### src/rtl/glitch_pkg.sv
// Shared state encoding, trigger mode constants and sizing helper for the glitch sequencer.
package glitch_pkg;

    localparam logic [2:0] ST_IDLE  = 3'd0;
    localparam logic [2:0] ST_TRST  = 3'd1;
    localparam logic [2:0] ST_ARMED = 3'd2;
    localparam logic [2:0] ST_DELAY = 3'd3;
    localparam logic [2:0] ST_PULSE = 3'd4;
    localparam logic [2:0] ST_SPACE = 3'd5;

    typedef enum logic [2:0] {
        S_IDLE  = ST_IDLE,
        S_TRST  = ST_TRST,
        S_ARMED = ST_ARMED,
        S_DELAY = ST_DELAY,
        S_PULSE = ST_PULSE,
        S_SPACE = ST_SPACE
    } state_t;

    localparam logic [1:0] TRIG_RISE  = 2'b00;
    localparam logic [1:0] TRIG_FALL  = 2'b01;
    localparam logic [1:0] TRIG_LEVEL = 2'b10;
    localparam logic [1:0] TRIG_IMM   = 2'b11;

    function automatic int max4(input int a, input int b, input int c, input int d);
        int m;
        m = a;
        if (b > m) m = b;
        if (c > m) m = c;
        if (d > m) m = d;
        return m;
    endfunction

endpackage

### src/rtl/trigger_sync.sv
// Trigger synchroniser: metastability flop chain plus one history flop for edge detection.
module trigger_sync #(
    parameter int SYNC_STAGES = 2
) (
    input  logic clk,
    input  logic rst,
    input  logic trigger_i,
    output logic trig_s,
    output logic rise,
    output logic fall
);

    logic [SYNC_STAGES-1:0] sync_q;
    logic                   prev_q;

    always_ff @(posedge clk) begin
        if (rst) begin
            sync_q <= '0;
            prev_q <= 1'b0;
        end else begin
            sync_q <= {sync_q[SYNC_STAGES-2:0], trigger_i};
            prev_q <= sync_q[SYNC_STAGES-1];
        end
    end

    assign trig_s = sync_q[SYNC_STAGES-1];
    assign rise   = trig_s & ~prev_q;
    assign fall   = ~trig_s & prev_q;

endmodule

### src/rtl/glitch_sequencer.sv
// Glitch pulse sequencer: optional target reset, qualified trigger wait with timeout,
// then a delayed train of glitch pulses. All outputs come straight from flops.
module glitch_sequencer
    import glitch_pkg::*;
#(
    parameter int DELAY_W     = 16,
    parameter int WIDTH_W     = 8,
    parameter int COUNT_W     = 8,
    parameter int SPACING_W   = 16,
    parameter int RESET_W     = 16,
    parameter int TIMEOUT_W   = 24,
    parameter int SYNC_STAGES = 2
) (
    input  logic                 clk,
    input  logic                 rst,
    input  logic                 arm_i,
    input  logic                 abort_i,
    input  logic [1:0]           trig_mode_i,
    input  logic                 trigger_i,
    input  logic [RESET_W-1:0]   reset_len_i,
    input  logic [DELAY_W-1:0]   delay_i,
    input  logic [WIDTH_W-1:0]   width_i,
    input  logic [COUNT_W-1:0]   num_pulses_i,
    input  logic [SPACING_W-1:0] spacing_i,
    input  logic [TIMEOUT_W-1:0] timeout_i,
    output logic                 pulse_o,
    output logic                 target_reset_o,
    output logic                 busy_o,
    output logic                 armed_o,
    output logic                 done_o,
    output logic                 timeout_o,
    output logic [COUNT_W-1:0]   pulse_count_o
);

    localparam int CNT_W = max4(DELAY_W, WIDTH_W, SPACING_W, RESET_W);

    state_t               state;
    logic [CNT_W-1:0]     cnt;
    logic [TIMEOUT_W-1:0] tmo_cnt;

    // reset_len is consumed in the arm cycle itself, so it needs no shadow copy.
    logic [1:0]           trig_mode_q;
    logic [DELAY_W-1:0]   delay_q;
    logic [WIDTH_W-1:0]   width_q;
    logic [COUNT_W-1:0]   num_pulses_q;
    logic [SPACING_W-1:0] spacing_q;
    logic [TIMEOUT_W-1:0] timeout_q;

    logic                 trig_s;
    logic                 trig_rise;
    logic                 trig_fall;
    logic                 trig_event;
    logic [WIDTH_W-1:0]   width_eff;
    logic [SPACING_W-1:0] spacing_eff;
    logic [COUNT_W-1:0]   num_eff;
    logic                 last_pulse;
    logic                 tmo_expired;

    trigger_sync #(
        .SYNC_STAGES (SYNC_STAGES)
    ) u_trigger_sync (
        .clk       (clk),
        .rst       (rst),
        .trigger_i (trigger_i),
        .trig_s    (trig_s),
        .rise      (trig_rise),
        .fall      (trig_fall)
    );

    assign width_eff   = (width_q == '0)      ? WIDTH_W'(1)   : width_q;
    assign spacing_eff = (spacing_q == '0)    ? SPACING_W'(1) : spacing_q;
    assign num_eff     = (num_pulses_q == '0) ? COUNT_W'(1)   : num_pulses_q;
    assign last_pulse  = (pulse_count_o + COUNT_W'(1)) == num_eff;
    assign tmo_expired = (timeout_q != '0) && (tmo_cnt == timeout_q - TIMEOUT_W'(1));

    always_comb begin
        trig_event = 1'b0;
        case (trig_mode_q)
            TRIG_RISE:  trig_event = trig_rise;
            TRIG_FALL:  trig_event = trig_fall;
            TRIG_LEVEL: trig_event = trig_s;
            default:    trig_event = 1'b1;
        endcase
    end

    always_ff @(posedge clk) begin
        if (rst) begin
            state          <= S_IDLE;
            cnt            <= '0;
            tmo_cnt        <= '0;
            trig_mode_q    <= '0;
            delay_q        <= '0;
            width_q        <= '0;
            num_pulses_q   <= '0;
            spacing_q      <= '0;
            timeout_q      <= '0;
            pulse_o        <= 1'b0;
            target_reset_o <= 1'b0;
            busy_o         <= 1'b0;
            armed_o        <= 1'b0;
            done_o         <= 1'b0;
            timeout_o      <= 1'b0;
            pulse_count_o  <= '0;
        end else begin
            done_o    <= 1'b0;
            timeout_o <= 1'b0;
            if (abort_i) begin
                state          <= S_IDLE;
                pulse_o        <= 1'b0;
                target_reset_o <= 1'b0;
                busy_o         <= 1'b0;
                armed_o        <= 1'b0;
            end else begin
                unique case (state)
                    S_IDLE: begin
                        if (arm_i) begin
                            trig_mode_q   <= trig_mode_i;
                            delay_q       <= delay_i;
                            width_q       <= width_i;
                            num_pulses_q  <= num_pulses_i;
                            spacing_q     <= spacing_i;
                            timeout_q     <= timeout_i;
                            pulse_count_o <= '0;
                            busy_o        <= 1'b1;
                            if (reset_len_i != '0) begin
                                state          <= S_TRST;
                                target_reset_o <= 1'b1;
                                cnt            <= CNT_W'(reset_len_i) - CNT_W'(1);
                            end else begin
                                state   <= S_ARMED;
                                armed_o <= 1'b1;
                                tmo_cnt <= '0;
                            end
                        end
                    end
                    S_TRST: begin
                        if (cnt == '0) begin
                            state          <= S_ARMED;
                            target_reset_o <= 1'b0;
                            armed_o        <= 1'b1;
                            tmo_cnt        <= '0;
                        end else begin
                            cnt <= cnt - CNT_W'(1);
                        end
                    end
                    S_ARMED: begin
                        // An event in the expiry cycle still wins over the timeout.
                        if (trig_event) begin
                            armed_o <= 1'b0;
                            if (delay_q == '0) begin
                                state   <= S_PULSE;
                                pulse_o <= 1'b1;
                                cnt     <= CNT_W'(width_eff) - CNT_W'(1);
                            end else begin
                                state <= S_DELAY;
                                cnt   <= CNT_W'(delay_q) - CNT_W'(1);
                            end
                        end else if (tmo_expired) begin
                            state     <= S_IDLE;
                            armed_o   <= 1'b0;
                            busy_o    <= 1'b0;
                            timeout_o <= 1'b1;
                        end else if (tmo_cnt != '1) begin
                            tmo_cnt <= tmo_cnt + TIMEOUT_W'(1);
                        end
                    end
                    S_DELAY: begin
                        if (cnt == '0) begin
                            state   <= S_PULSE;
                            pulse_o <= 1'b1;
                            cnt     <= CNT_W'(width_eff) - CNT_W'(1);
                        end else begin
                            cnt <= cnt - CNT_W'(1);
                        end
                    end
                    S_PULSE: begin
                        if (cnt == '0) begin
                            pulse_o       <= 1'b0;
                            pulse_count_o <= pulse_count_o + COUNT_W'(1);
                            if (last_pulse) begin
                                state  <= S_IDLE;
                                busy_o <= 1'b0;
                                done_o <= 1'b1;
                            end else begin
                                state <= S_SPACE;
                                cnt   <= CNT_W'(spacing_eff) - CNT_W'(1);
                            end
                        end else begin
                            cnt <= cnt - CNT_W'(1);
                        end
                    end
                    S_SPACE: begin
                        if (cnt == '0) begin
                            state   <= S_PULSE;
                            pulse_o <= 1'b1;
                            cnt     <= CNT_W'(width_eff) - CNT_W'(1);
                        end else begin
                            cnt <= cnt - CNT_W'(1);
                        end
                    end
                    default: begin
                        state          <= S_IDLE;
                        pulse_o        <= 1'b0;
                        target_reset_o <= 1'b0;
                        busy_o         <= 1'b0;
                        armed_o        <= 1'b0;
                    end
                endcase
            end
        end
    end

endmodule
### config.mk
export PLATFORM = ihp-sg13g2
export DESIGN_NAME = glitch_sequencer
export DESIGN_NICKNAME = d
export VERILOG_FILES = /design/src/rtl/glitch_pkg.sv /design/src/rtl/trigger_sync.sv /design/src/rtl/glitch_sequencer.sv
export SDC_FILE = /design/constraint.sdc
export NUM_CORES = 1
export LEC_CHECK = 0
export ABC_AREA = 1
export BUFFER_PORTS_ARGS = -buffer_cell sg13g2_buf_4
export CAP_MARGIN = 15
export CORE_ASPECT_RATIO = 0.9
export CORE_UTILIZATION = 60
export DETAILED_ROUTE_END_ITERATION = 16
export GPL_TIMING_DRIVEN = 0
export PLACE_DENSITY = 0.82
export RECOVER_POWER = 50
export SLEW_MARGIN = 25
export SYNTH_ARGS = -nofsm -noshare
export SYNTH_HDL_FRONTEND = slang
export SYNTH_HIERARCHICAL = 1
export SYNTH_SLANG_ARGS = --single-unit
### constraint.sdc
create_clock -name clk -period 8.75 [get_ports clk]
set_clock_uncertainty 0.2 [all_clocks]
set_input_delay 2.625 -clock clk [delete_from_list [all_inputs] [get_ports clk]]
set_output_delay 2.625 -clock clk [all_outputs]
set_load 0.05 [all_outputs]
==> metrics, run 1 <==
RSZ-0062 raised after global routing no; sw power approximately 630 µW; fill cell count about 1200; root buffer cell buf_8; average wire per standard cell 24.3 µm; buffer count from post-CTS setup fixing 0; Final GP Congestion between 0.5 and 0.6; largest net degree at the start of global routing 17; WL Metal4 between 1.5 and 2 mm; top sig layer Metal5; Remaining Overflow, GRT 0; post-synthesis sequential area ratio 0.408; via count a little over 9000; Netlist cell types 33; most frequent cells in the layout inv_1 (173), nand2_1 (148), a21oi_1 (135); Num CTS Buffers a little under 50; Final TNS setup 0 ps; nets@finish between 1500 and 2000; CTS tree done; Post-DP HPWL a little over 30 mm; Rel. slew slack 0.835; die area just under 0.04 mm²; num rows 40; pwr/cell area between 100 and 150 mW/mm²; Metal2 Wirelength between 15 and 20 mm; final slew viol count 0; Slew @ Worst Pin approximately 410 ps; Worst EP required a little under 9000 ps; largest stage delay on the critical path 260 ps; port bufs 108; post-cts hold buffer count 0; clock-pin slew on the worst setup and hold paths ~20 ps; Clock Power Share 0.332; maximum vdd ir drop around 2100 µV; Seq pwr share 0.424; Initial Util 0.619; Synth Register Bits between 100 and 150; total power around 2300 µW; H-tree depth 5; drt drc 0; Hold WC Path Type reg -> reg; WS Path Type in -> reg; fin crit period 5640 ps; Total GRT Usage 0.130; Ys Warns 4; most common cell after layout, fill and taps aside inv_1; ANT nets after route 0; Metal3 wire length 17.9 mm; Leakage ~0.48 µW; Worst R2R Path Depth 29; CP max stage cell buf_1; Tap Cells 0; Top FF cell, synth dfrbpq_1; post-CTS resize count 0; sw frac 0.270; max cap viols 0; syn_area_per_cell between 10 and 15 µm²; Core Region about 0.026 mm²; Die Span Y around 190 µm; CP endpoint kind flip-flop; Mapped Cells approximately 1200; first-pass GRT wire length between 50 and 60 mm; internal cell power around 1700 µW; Comb power frac 0.244; vias in the first global route ~9000; Initial DRC Count just over 600; worst skew pair latency between 300 and 400 ps; CP Launch Type primary input; Crit Path Max Fanout 8; CP dominant cell by count nor2_2; io pins roughly 110; Netlist Area Pre-Place roughly 0.016 mm²; die width just over 200 µm; Max clock buf depth 3; diode count 0; status finished with violations; antenna violations before repair 0; vias per cell 5.77; max-fanout violation count 1; TritonCTS Sinks between 100 and 150; Syn-to-layout area delta 26.8%; failing checks max-fanout violations; WP data arrival 5680 ps; drt first pass iters 4; Hold Violations, Final 0; fmax 0.177 GHz; setup violators final 0; Worst Hold Path Cells 2; post-route clock period utilization 0.644; WL final 38.2 mm; share of cells above drive strength 1 0.139
-- worst max-delay path: cells and delay by family --
kind          cells  cell delay (ps)
buf+inv           7             1070
simple gates     20             2000
-- registers in the layout, summed over array words and instances (netlist names) --
| register | count |
|---|---|
| u_trigger_sync/sync_q | 2 |
| tmo_cnt | 24 |
| timeout_o | 1 |
| target_reset_o | 1 |
| width_q | 8 |
| cnt | 16 |
| num_pulses_q | 8 |
| armed_o | 1 |
| pulse_count_o | 8 |
| busy_o | 1 |
| done_o | 1 |
| spacing_q | 16 |
| pulse_o | 1 |
| delay_q | 16 |
| timeout_q | 24 |
| u_trigger_sync/prev_q | 1 |
| trig_mode_q | 2 |
| state | 3 |
-- per-stage QoR --
| stage | instances | util | setup WS, ps | hold slack [ps] | cell area, µm² |
|---|---|---|---|---|---|
| finish | 1574 | 0.784 | 3110 | 47.3 | 20400 |
| global route | 1574 | 0.784 | 2910 | 67.4 | 20400 |
| CTS | 1574 | 0.789 | 3200 | 50.1 | 20500 |
| detailed placement | 1519 | 0.730 | 2840 | 43.4 | 19000 |
| global placement | 1468 | 0.716 | 3480 | 41.7 | 18600 |
| floorplan | 1360 | - | 3950 | 39.8 | 17000 |
-- final timing paths --
path / end / from / slack [ps]
hold reg to reg: u_trigger_sync/sync_q[1] / u_trigger_sync/sync_q[0] / 50
setup / recovery: tmo_cnt[5] / reset_len_i[0] / 3110
setup reg to reg: cnt[9] / cnt[0] / 5110
hold / removal: u_trigger_sync/sync_q[1] / u_trigger_sync/sync_q[0] / 50
-- layer usage --
layer	track usage	up-vias
Metal5	0	-
Metal4	0.00533	2
Metal3	0.222	325
Metal2	0.302	4051
Metal1	-	4703
-- logic make-up after synthesis --
kind of cell	count (synthesis)	share of synthesized area
xor+xnor	61	0.0551
flops	134	0.408
other cells	2	0.000903
simple gates	510	0.277
buf+inv	233	0.0917
compound gates	288	0.167
-- cell type report --
class,count,area [µm²],share of cell area
Sequential cell,134,6560,0.322
Buffer,58,499,0.0245
Multi-Input combinational cell,859,8010,0.393
Timing Repair Buffer,159,1810,0.0891
Tie cell,134,973,0.0477
Inverter,175,974,0.0478
Clock buffer,49,1500,0.0738
Clock inverter,6,32.7,0.00160
-- power groups by stage --
| stage | Sequential, µW | Combinational [µW] | Clock (µW) |
|---|---|---|---|
| after floorplan | 997 | 381 | 0 |
| after global placement | 990 | 525 | 0 |
| after detailed placement | 993 | 557 | 0 |
| after CTS | 987 | 565 | 771 |
| after global routing | 993 | 627 | 801 |
| final | 987 | 568 | 772 |
-- synth_stat cells, types with 4 or more instances --
| library cell | count | area (µm²) |
|---|---|---|
| nor2_1 | 117 | 849 |
| nor2_2 | 38 | 414 |
| buf_1 | 46 | 334 |
| nand4_1 | 34 | 370 |
| nor2b_1 | 9 | 81.6 |
| a221oi_1 | 7 | 102 |
| nand3_1 | 64 | 581 |
| xor2_1 | 10 | 145 |
| nor3_1 | 33 | 299 |
| and2_1 | 10 | 90.7 |
| a21oi_1 | 135 | 1220 |
| xnor2_1 | 51 | 740 |
| inv_1 | 167 | 909 |
| nand2b_1 | 17 | 154 |
| nor3_2 | 8 | 131 |
| buf_2 | 5 | 45.4 |
| nand2_2 | 4 | 43.5 |
| buf_4 | 5 | 72.6 |
| o21ai_1 | 131 | 1190 |
| nand2b_2 | 9 | 131 |
| dfrbpq_1 | 134 | 6560 |
| a22oi_1 | 12 | 130 |
| nand2_1 | 148 | 1070 |
| nor4_1 | 12 | 131 |
| inv_2 | 6 | 43.5 |
(Power assumes the default switching activity.)
==> run 2: changes to the inputs <==
Settings changed: ABC_AREA 1 to 0, PLACE_DENSITY 0.82 to 0.81.
Clock period 8.75 ns to 5.87 ns, I/O delays scaled along.
==> run 2 against run 1 <==
The flow still finishes with violations (max-fanout violations); synthesized cell count grew 1.9%; synthesized area grew 6.4%; design area grew 4.7%; die area grew 5.2%; non-clock buffer count grew 59; global-route usage grew 0.41 points; power grew 22%; largest power group unchanged.
==> metrics, run 2 <==
status finished with violations; failing checks max-fanout violations; area of the multi-input gates 0.00919 mm² (+15%); Metal3 wire length 20.1 mm (+13%); Syn-to-layout area delta 24.8%; hold path startpoint u_trigger_sync/sync_q[0]; Metal2 Wirelength 19.2 mm (+3.5%); Core Region 0.0275 mm² (+5.9%); most frequent cells in the layout nand2_1 (214), a21oi_1 (157), buf_1 (153); largest area contributor in the netlist dfrbpq_1; Total GRT Usage 0.135 (+0.00411); Worst R2R Path Depth 13 (-55%); Hold EP u_trigger_sync/sync_q[1]; most common cell after layout, fill and taps aside nand2_1; diode count 0 (unchanged); via count 9918 (+9.2%); post-cts hold buffer count 0 (unchanged); Rel. slew slack 0.674 (-0.161); Final GP Congestion 0.533 (+0.62%); Synth Register Bits 134 (unchanged); Tap Cells 0 (unchanged); Hold WC Path Type reg -> reg; Area contributors post-synth dfrbpq_1 (38%), nand2_1 (9.1%), a21oi_1 (8.3%); Netlist cell types 35 (+6.1%); fin crit period around 4400 ps; fill cell count 1265 (+7.7%); most frequent cell after synthesis nand2_1; share of cells above drive strength 1 0.115 (-0.0238); post-CTS resize count 0 (unchanged); die area 0.0416 mm² (+5.2%); drt first pass iters 5 (+1); Remaining Overflow, GRT 0 (unchanged); first-pass GRT wire length 65.3 mm (+10%); worst skew pair latency 370 ps (about the same); CTS tree done; biggest regs timeout_q (24), tmo_cnt (24); WS Path Type in -> reg; Crit Path Max Fanout 8 (unchanged); CP endpoint kind flip-flop; clock-pin slew on the worst setup and hold paths 30 ps (about the same); H-tree depth 5 (unchanged); Hold Violations, Final 0 (unchanged); Slew @ Worst Pin 818 ps (+405 ps); post-synthesis sequential area ratio 0.384 (-0.0245); Final TNS setup 0 ps (unchanged); Max clock buf depth 3 (unchanged); Num CTS Buffers 49 (unchanged); nets@finish 1687 (+1.3%); RSZ-0062 raised after global routing no; Crit Reg-Reg Endpoint cnt[8]; WL Metal4 2.62 mm (+43%); final slew viol count 0 (unchanged); CP Launch Type primary input; average wire per standard cell 26.4 µm (+8.5%); num rows 41 (+2.5%); vias in the first global route 9782 (+8.5%); Initial DRC Count 785 (+26%); port bufs 107 (-0.93%); WL final 42.1 mm (+10%); fmax between 0.2 and 0.25 GHz; Worst Hold Path Cells 1 (-1); maximum vdd ir drop 2600 µV (+22%); WP data arrival 4440 ps (-1240 ps); root buffer cell buf_8; Worst EP required 5920 ps (-2870 ps); largest net degree at the start of global routing 17 (unchanged); die width 213 µm (+2.6%); synth cell count leaders nand2_1 (214), a21oi_1 (157), dfrbpq_1 (134); max cap viols 0 (unchanged); buffer count from post-CTS setup fixing 0 (unchanged); Netlist Area Pre-Place 0.0171 mm² (+6.4%); Ys Warns 4 (unchanged); Initial Util 0.621 (+0.00265); Leakage 0.521 µW (+9.4%); ANT nets after route 0 (unchanged); vias per cell 6.21 (+7.7%); post-layout util 0.775 (-0.00880); Top FF cell, synth dfrbpq_1; TritonCTS Sinks 134 (unchanged); Die Span Y 195 µm (+2.6%); pwr/cell area 133 mW/mm² (+17%); Yosys top cell area share 0.384 (-0.0245); setup violators final 0 (unchanged); Mapped Cells 1251 (+1.9%); io pins 109 (unchanged); antenna violations before repair 0 (unchanged); R2R Setup Slk 2660 ps (-2450 ps); Post-DP HPWL 33.2 mm (+8.7%); Worst R2R Start delay_q[0]; post-route clock period utilization 0.748; syn_area_per_cell 13.7 µm² (+4.4%); drt drc 0 (unchanged); max-fanout violation count 1 (unchanged); register area 0.00656 mm² (unchanged)
==> run 2: cell types whose count changed after synthesis, sizes merged, moves of 22 or more <==
cell   change
nand2     +63
nand3     -40
nor2      -72
nor2b     +24
inv      -134
xnor2     -23
o21ai     -42
a21o      +22
a21oi     +22
buf       +60
==> run 2: worst max-delay path by stage <==
stage	slack [ps]	depth (start not counted)	start	end
2_1_floorplan	2260	13	reset_len_i[0]	tmo_cnt[15]
3_3_place_gp	1730	14	reset_len_i[0]	tmo_cnt[4]
3_5_place_dp	1510	16	reset_len_i[0]	tmo_cnt[15]
4_1_cts	1910	16	reset_len_i[0]	tmo_cnt[4]
5_1_grt	1380	16	reset_len_i[0]	tmo_cnt[15]
6_report	1480	16	reset_len_i[0]	tmo_cnt[15]
==> run 2: where the power goes <==
part / switching (µW) / internal, µW
clock network: 342 / 810
registers: 20.0 / 1280
logic: 232 / 160
==> run 2: kinds of logic (layout without fill, tap and decap cells) <==
group                     count (synthesis)  after routing  synth area share
buffers and inverters                   159            372            0.0759
muxes                                    11             11            0.0117
and+or+nand+nor                         578            578             0.301
DFF                                     134            134             0.384
other                                     2            134          0.000849
AOI/OAI and AO/OA                       314            314             0.181
xor gates and xnor gates                 53             53            0.0450
==> run 2: cell type report <==
cell class	count	area share
Sequential cell	134	0.308
Timing Repair Buffer	158	0.0843
Inverter	41	0.0105
Clock inverter	6	0.00153
Tie cell	134	0.0456
Multi-Input combinational cell	956	0.431
Buffer	118	0.0494
Clock buffer	49	0.0705
==> run 2: worst max-delay path, cell delays in order <==
cell and delay [ps]:
buf_1 110, or4_1 220, buf_1 120, nor4_1 540, and3_1 260, buf_1 140, nand2_1 80, a221oi_1 210
buf_2 150, buf_1 180, a21oi_1 130, buf_1 130, buf_1 180, nand2_1 70, a21oi_1 40, a21o_1 120
==> run 2: per-stage QoR <==
stage | cells | setup slack, ps | hold WS, ps | instance area (µm²) | power, µW
after global routing | 1596 | 1380 | 75.1 | 21300 | 2930
after global placement | 1490 | 1730 | 57.1 | 19600 | 1680
after floorplan | 1383 | 2260 | 43.2 | 18100 | 1570
after CTS | 1596 | 1910 | 63.2 | 21500 | 2840
after detailed placement | 1541 | 1510 | 58.7 | 20000 | 1700
final | 1596 | 1480 | 66.5 | 21300 | 2850
==> run 2: layer usage <==
layer	up-vias	part of all wire	track usage
Metal1	4970	-	-
Metal2	4473	0.46	0.306
Metal3	456	0.48	0.234
Metal4	19	0.062	0.00376
Metal5	-	0.0038	0
==> run 3: changes to the inputs <==
Clock period 5.87 ns to 4.4 ns, I/O delays scaled along.
==> run 3 against run 2 <==
The run still ends with max-fanout violations unresolved; critical endpoint unchanged; via count down 0.74%; largest cell class unchanged; cell count unchanged; clock power up 34%; die area unchanged; core utilization about the same; setup slack worse by 990 ps; first-iteration DRC count up 8.4%.
==> metrics, run 3 (synthesis gave the netlist of run 2 again) <==
status finished with violations; failing checks max-fanout violations; final worst slack 490 ps (-987 ps); average wire per standard cell 26.4 µm (about the same); Hold Violations, Final 0 (unchanged); CTS tree done; most common cell after layout, fill and taps aside nand2_1; Tap Cells 0 (unchanged); buffer count from post-CTS setup fixing 0 (unchanged); CP top delay family simple AND/OR/NAND/NOR gates; setup violators final 0 (unchanged); Core Region 0.0275 mm² (unchanged); post-route clock period utilization 0.889; Crit Path Max Fanout 8 (unchanged); Slew @ Worst Pin 815 ps (-3.01 ps); max cap viols 0 (unchanged); pwr/cell area 178 mW/mm² (+33%); port bufs 107 (unchanged); io pins 109 (unchanged); drt drc 0 (unchanged); WP data arrival 3960 ps (-480 ps); Remaining Overflow, GRT 0 (unchanged); Metal2 Track Usage GR 0.306 (unchanged); post-cts hold buffer count 0 (unchanged); Initial DRC Count 851 (+8.4%); Num CTS Buffers 49 (unchanged); clock-pin slew on the worst setup and hold paths 30 ps (about the same); biggest regs timeout_q (24), tmo_cnt (24); final slew viol count 0 (unchanged); fmax around 0.26 GHz; CP bufs+invs 7 (unchanged); WS Path Type in -> reg; Hold WC Path Type reg -> reg; nets@finish 1687 (unchanged); fin crit period about 3900 ps; die area 0.0416 mm² (unchanged); post-CTS resize count 0 (unchanged); CP dominant cell by count buf_1; routing usage on Metal3 0.234 (unchanged); pre-CTS setup slack 483 ps (-1030 ps); CP Launch Type primary input; Syn-to-layout area delta 24.8% (about the same); max-fanout violation count 1 (unchanged); num rows 41 (unchanged); vias in the first global route 9782 (unchanged); drt first pass iters 5 (unchanged); H-tree depth 5 (unchanged); via count 9845 (-0.74%); root buffer cell buf_8; first-pass GRT wire length 65.3 mm (unchanged); worst path cell trace buf_4, or4_1, buf_1, nor4_1, and3_1, buf_1, nand2_1, a221oi_1, buf_2, buf_1, a21oi_1, buf_1, buf_1, nand2_1, a21oi_1, a21o_1; share of cells above drive strength 1 0.116 (+0.00125); die width 213 µm (unchanged); ANT nets after route 0 (unchanged); diode count 0 (unchanged); CP endpoint kind flip-flop; vias per cell 6.17 (-0.74%); WL final 42.1 mm (about the same); Total GRT Usage 0.135 (unchanged); Final GP Congestion 0.533 (unchanged); antenna violations before repair 0 (unchanged); largest stage delay on the critical path 550 ps (about the same); RSZ-0062 raised after global routing no; Worst EP required 4450 ps (-1470 ps); Leakage 0.522 µW (about the same); Die Span Y 195 µm (unchanged); largest net degree at the start of global routing 17 (unchanged); maximum vdd ir drop 3490 µV (+34%); TritonCTS Sinks 134 (unchanged); Initial Util 0.621 (unchanged); worst skew pair latency 370 ps (about the same); CP max stage cell nor4_1; Rel. slew slack 0.675 (+0.00120); Max clock buf depth 3 (unchanged); GRT busiest layer Metal2; most frequent cells in the layout nand2_1 (214), a21oi_1 (157), buf_1 (150); Post-DP HPWL 33.2 mm (unchanged); GR Util Metal4 0.00376 (unchanged); Final TNS setup 0 ps (unchanged)
## run 3: layout make-up
| type | count | area (µm²) |
|---|---|---|
| Inverter | 41 | 223 |
| Tie cell | 134 | 973 |
| Timing Repair Buffer | 158 | 1810 |
| Buffer | 118 | 1060 |
| Fill cell | 1263 | 6180 |
| Multi-Input combinational cell | 956 | 9180 |
| Sequential cell | 134 | 6560 |
| Clock buffer | 49 | 1500 |
| Clock inverter | 6 | 32.7 |
## run 3: stage by stage
| stage | utilization | hold slack [ps] | cell area [µm²] | power, µW | cells |
|---|---|---|---|---|---|
| CTS | 0.782 | 63.2 | 21500 | 3800 | 1596 |
| floorplan | - | 43.2 | 18100 | 2090 | 1383 |
| finish | 0.776 | 64.6 | 21300 | 3800 | 1596 |
| global route | 0.776 | 75.1 | 21300 | 3910 | 1596 |
| detailed placement | 0.726 | 58.7 | 20000 | 2260 | 1541 |
| global placement | 0.712 | 57.1 | 19600 | 2240 | 1490 |
## run 3: per-layer routing
metal	part of all wire	routed length, µm
Metal2	0.46	19500
Metal3	0.48	20200
Metal4	0.056	2370
Metal5	0.0026	108
## run 3: report_power, final
part / switching (µW) / total, µW / internal, µW
clock network: 457 / 1540 / 1080
logic: 310 / 524 / 214
registers: 26.5 / 1740 / 1710
total: 793 / 3800 / 3010
## run 3: path summary, 6_finish.rpt
kind                                          startpoint                  endpoint  slack [ps]  depth (start not counted)
worst min register to register  u_trigger_sync/sync_q[0]  u_trigger_sync/sync_q[1]          60                          1
worst max register to register                delay_q[0]                    cnt[8]        1240                         13
worst max-delay path                      reset_len_i[0]               tmo_cnt[15]         490                         16
worst min-delay path            u_trigger_sync/sync_q[0]  u_trigger_sync/sync_q[1]          60                          1
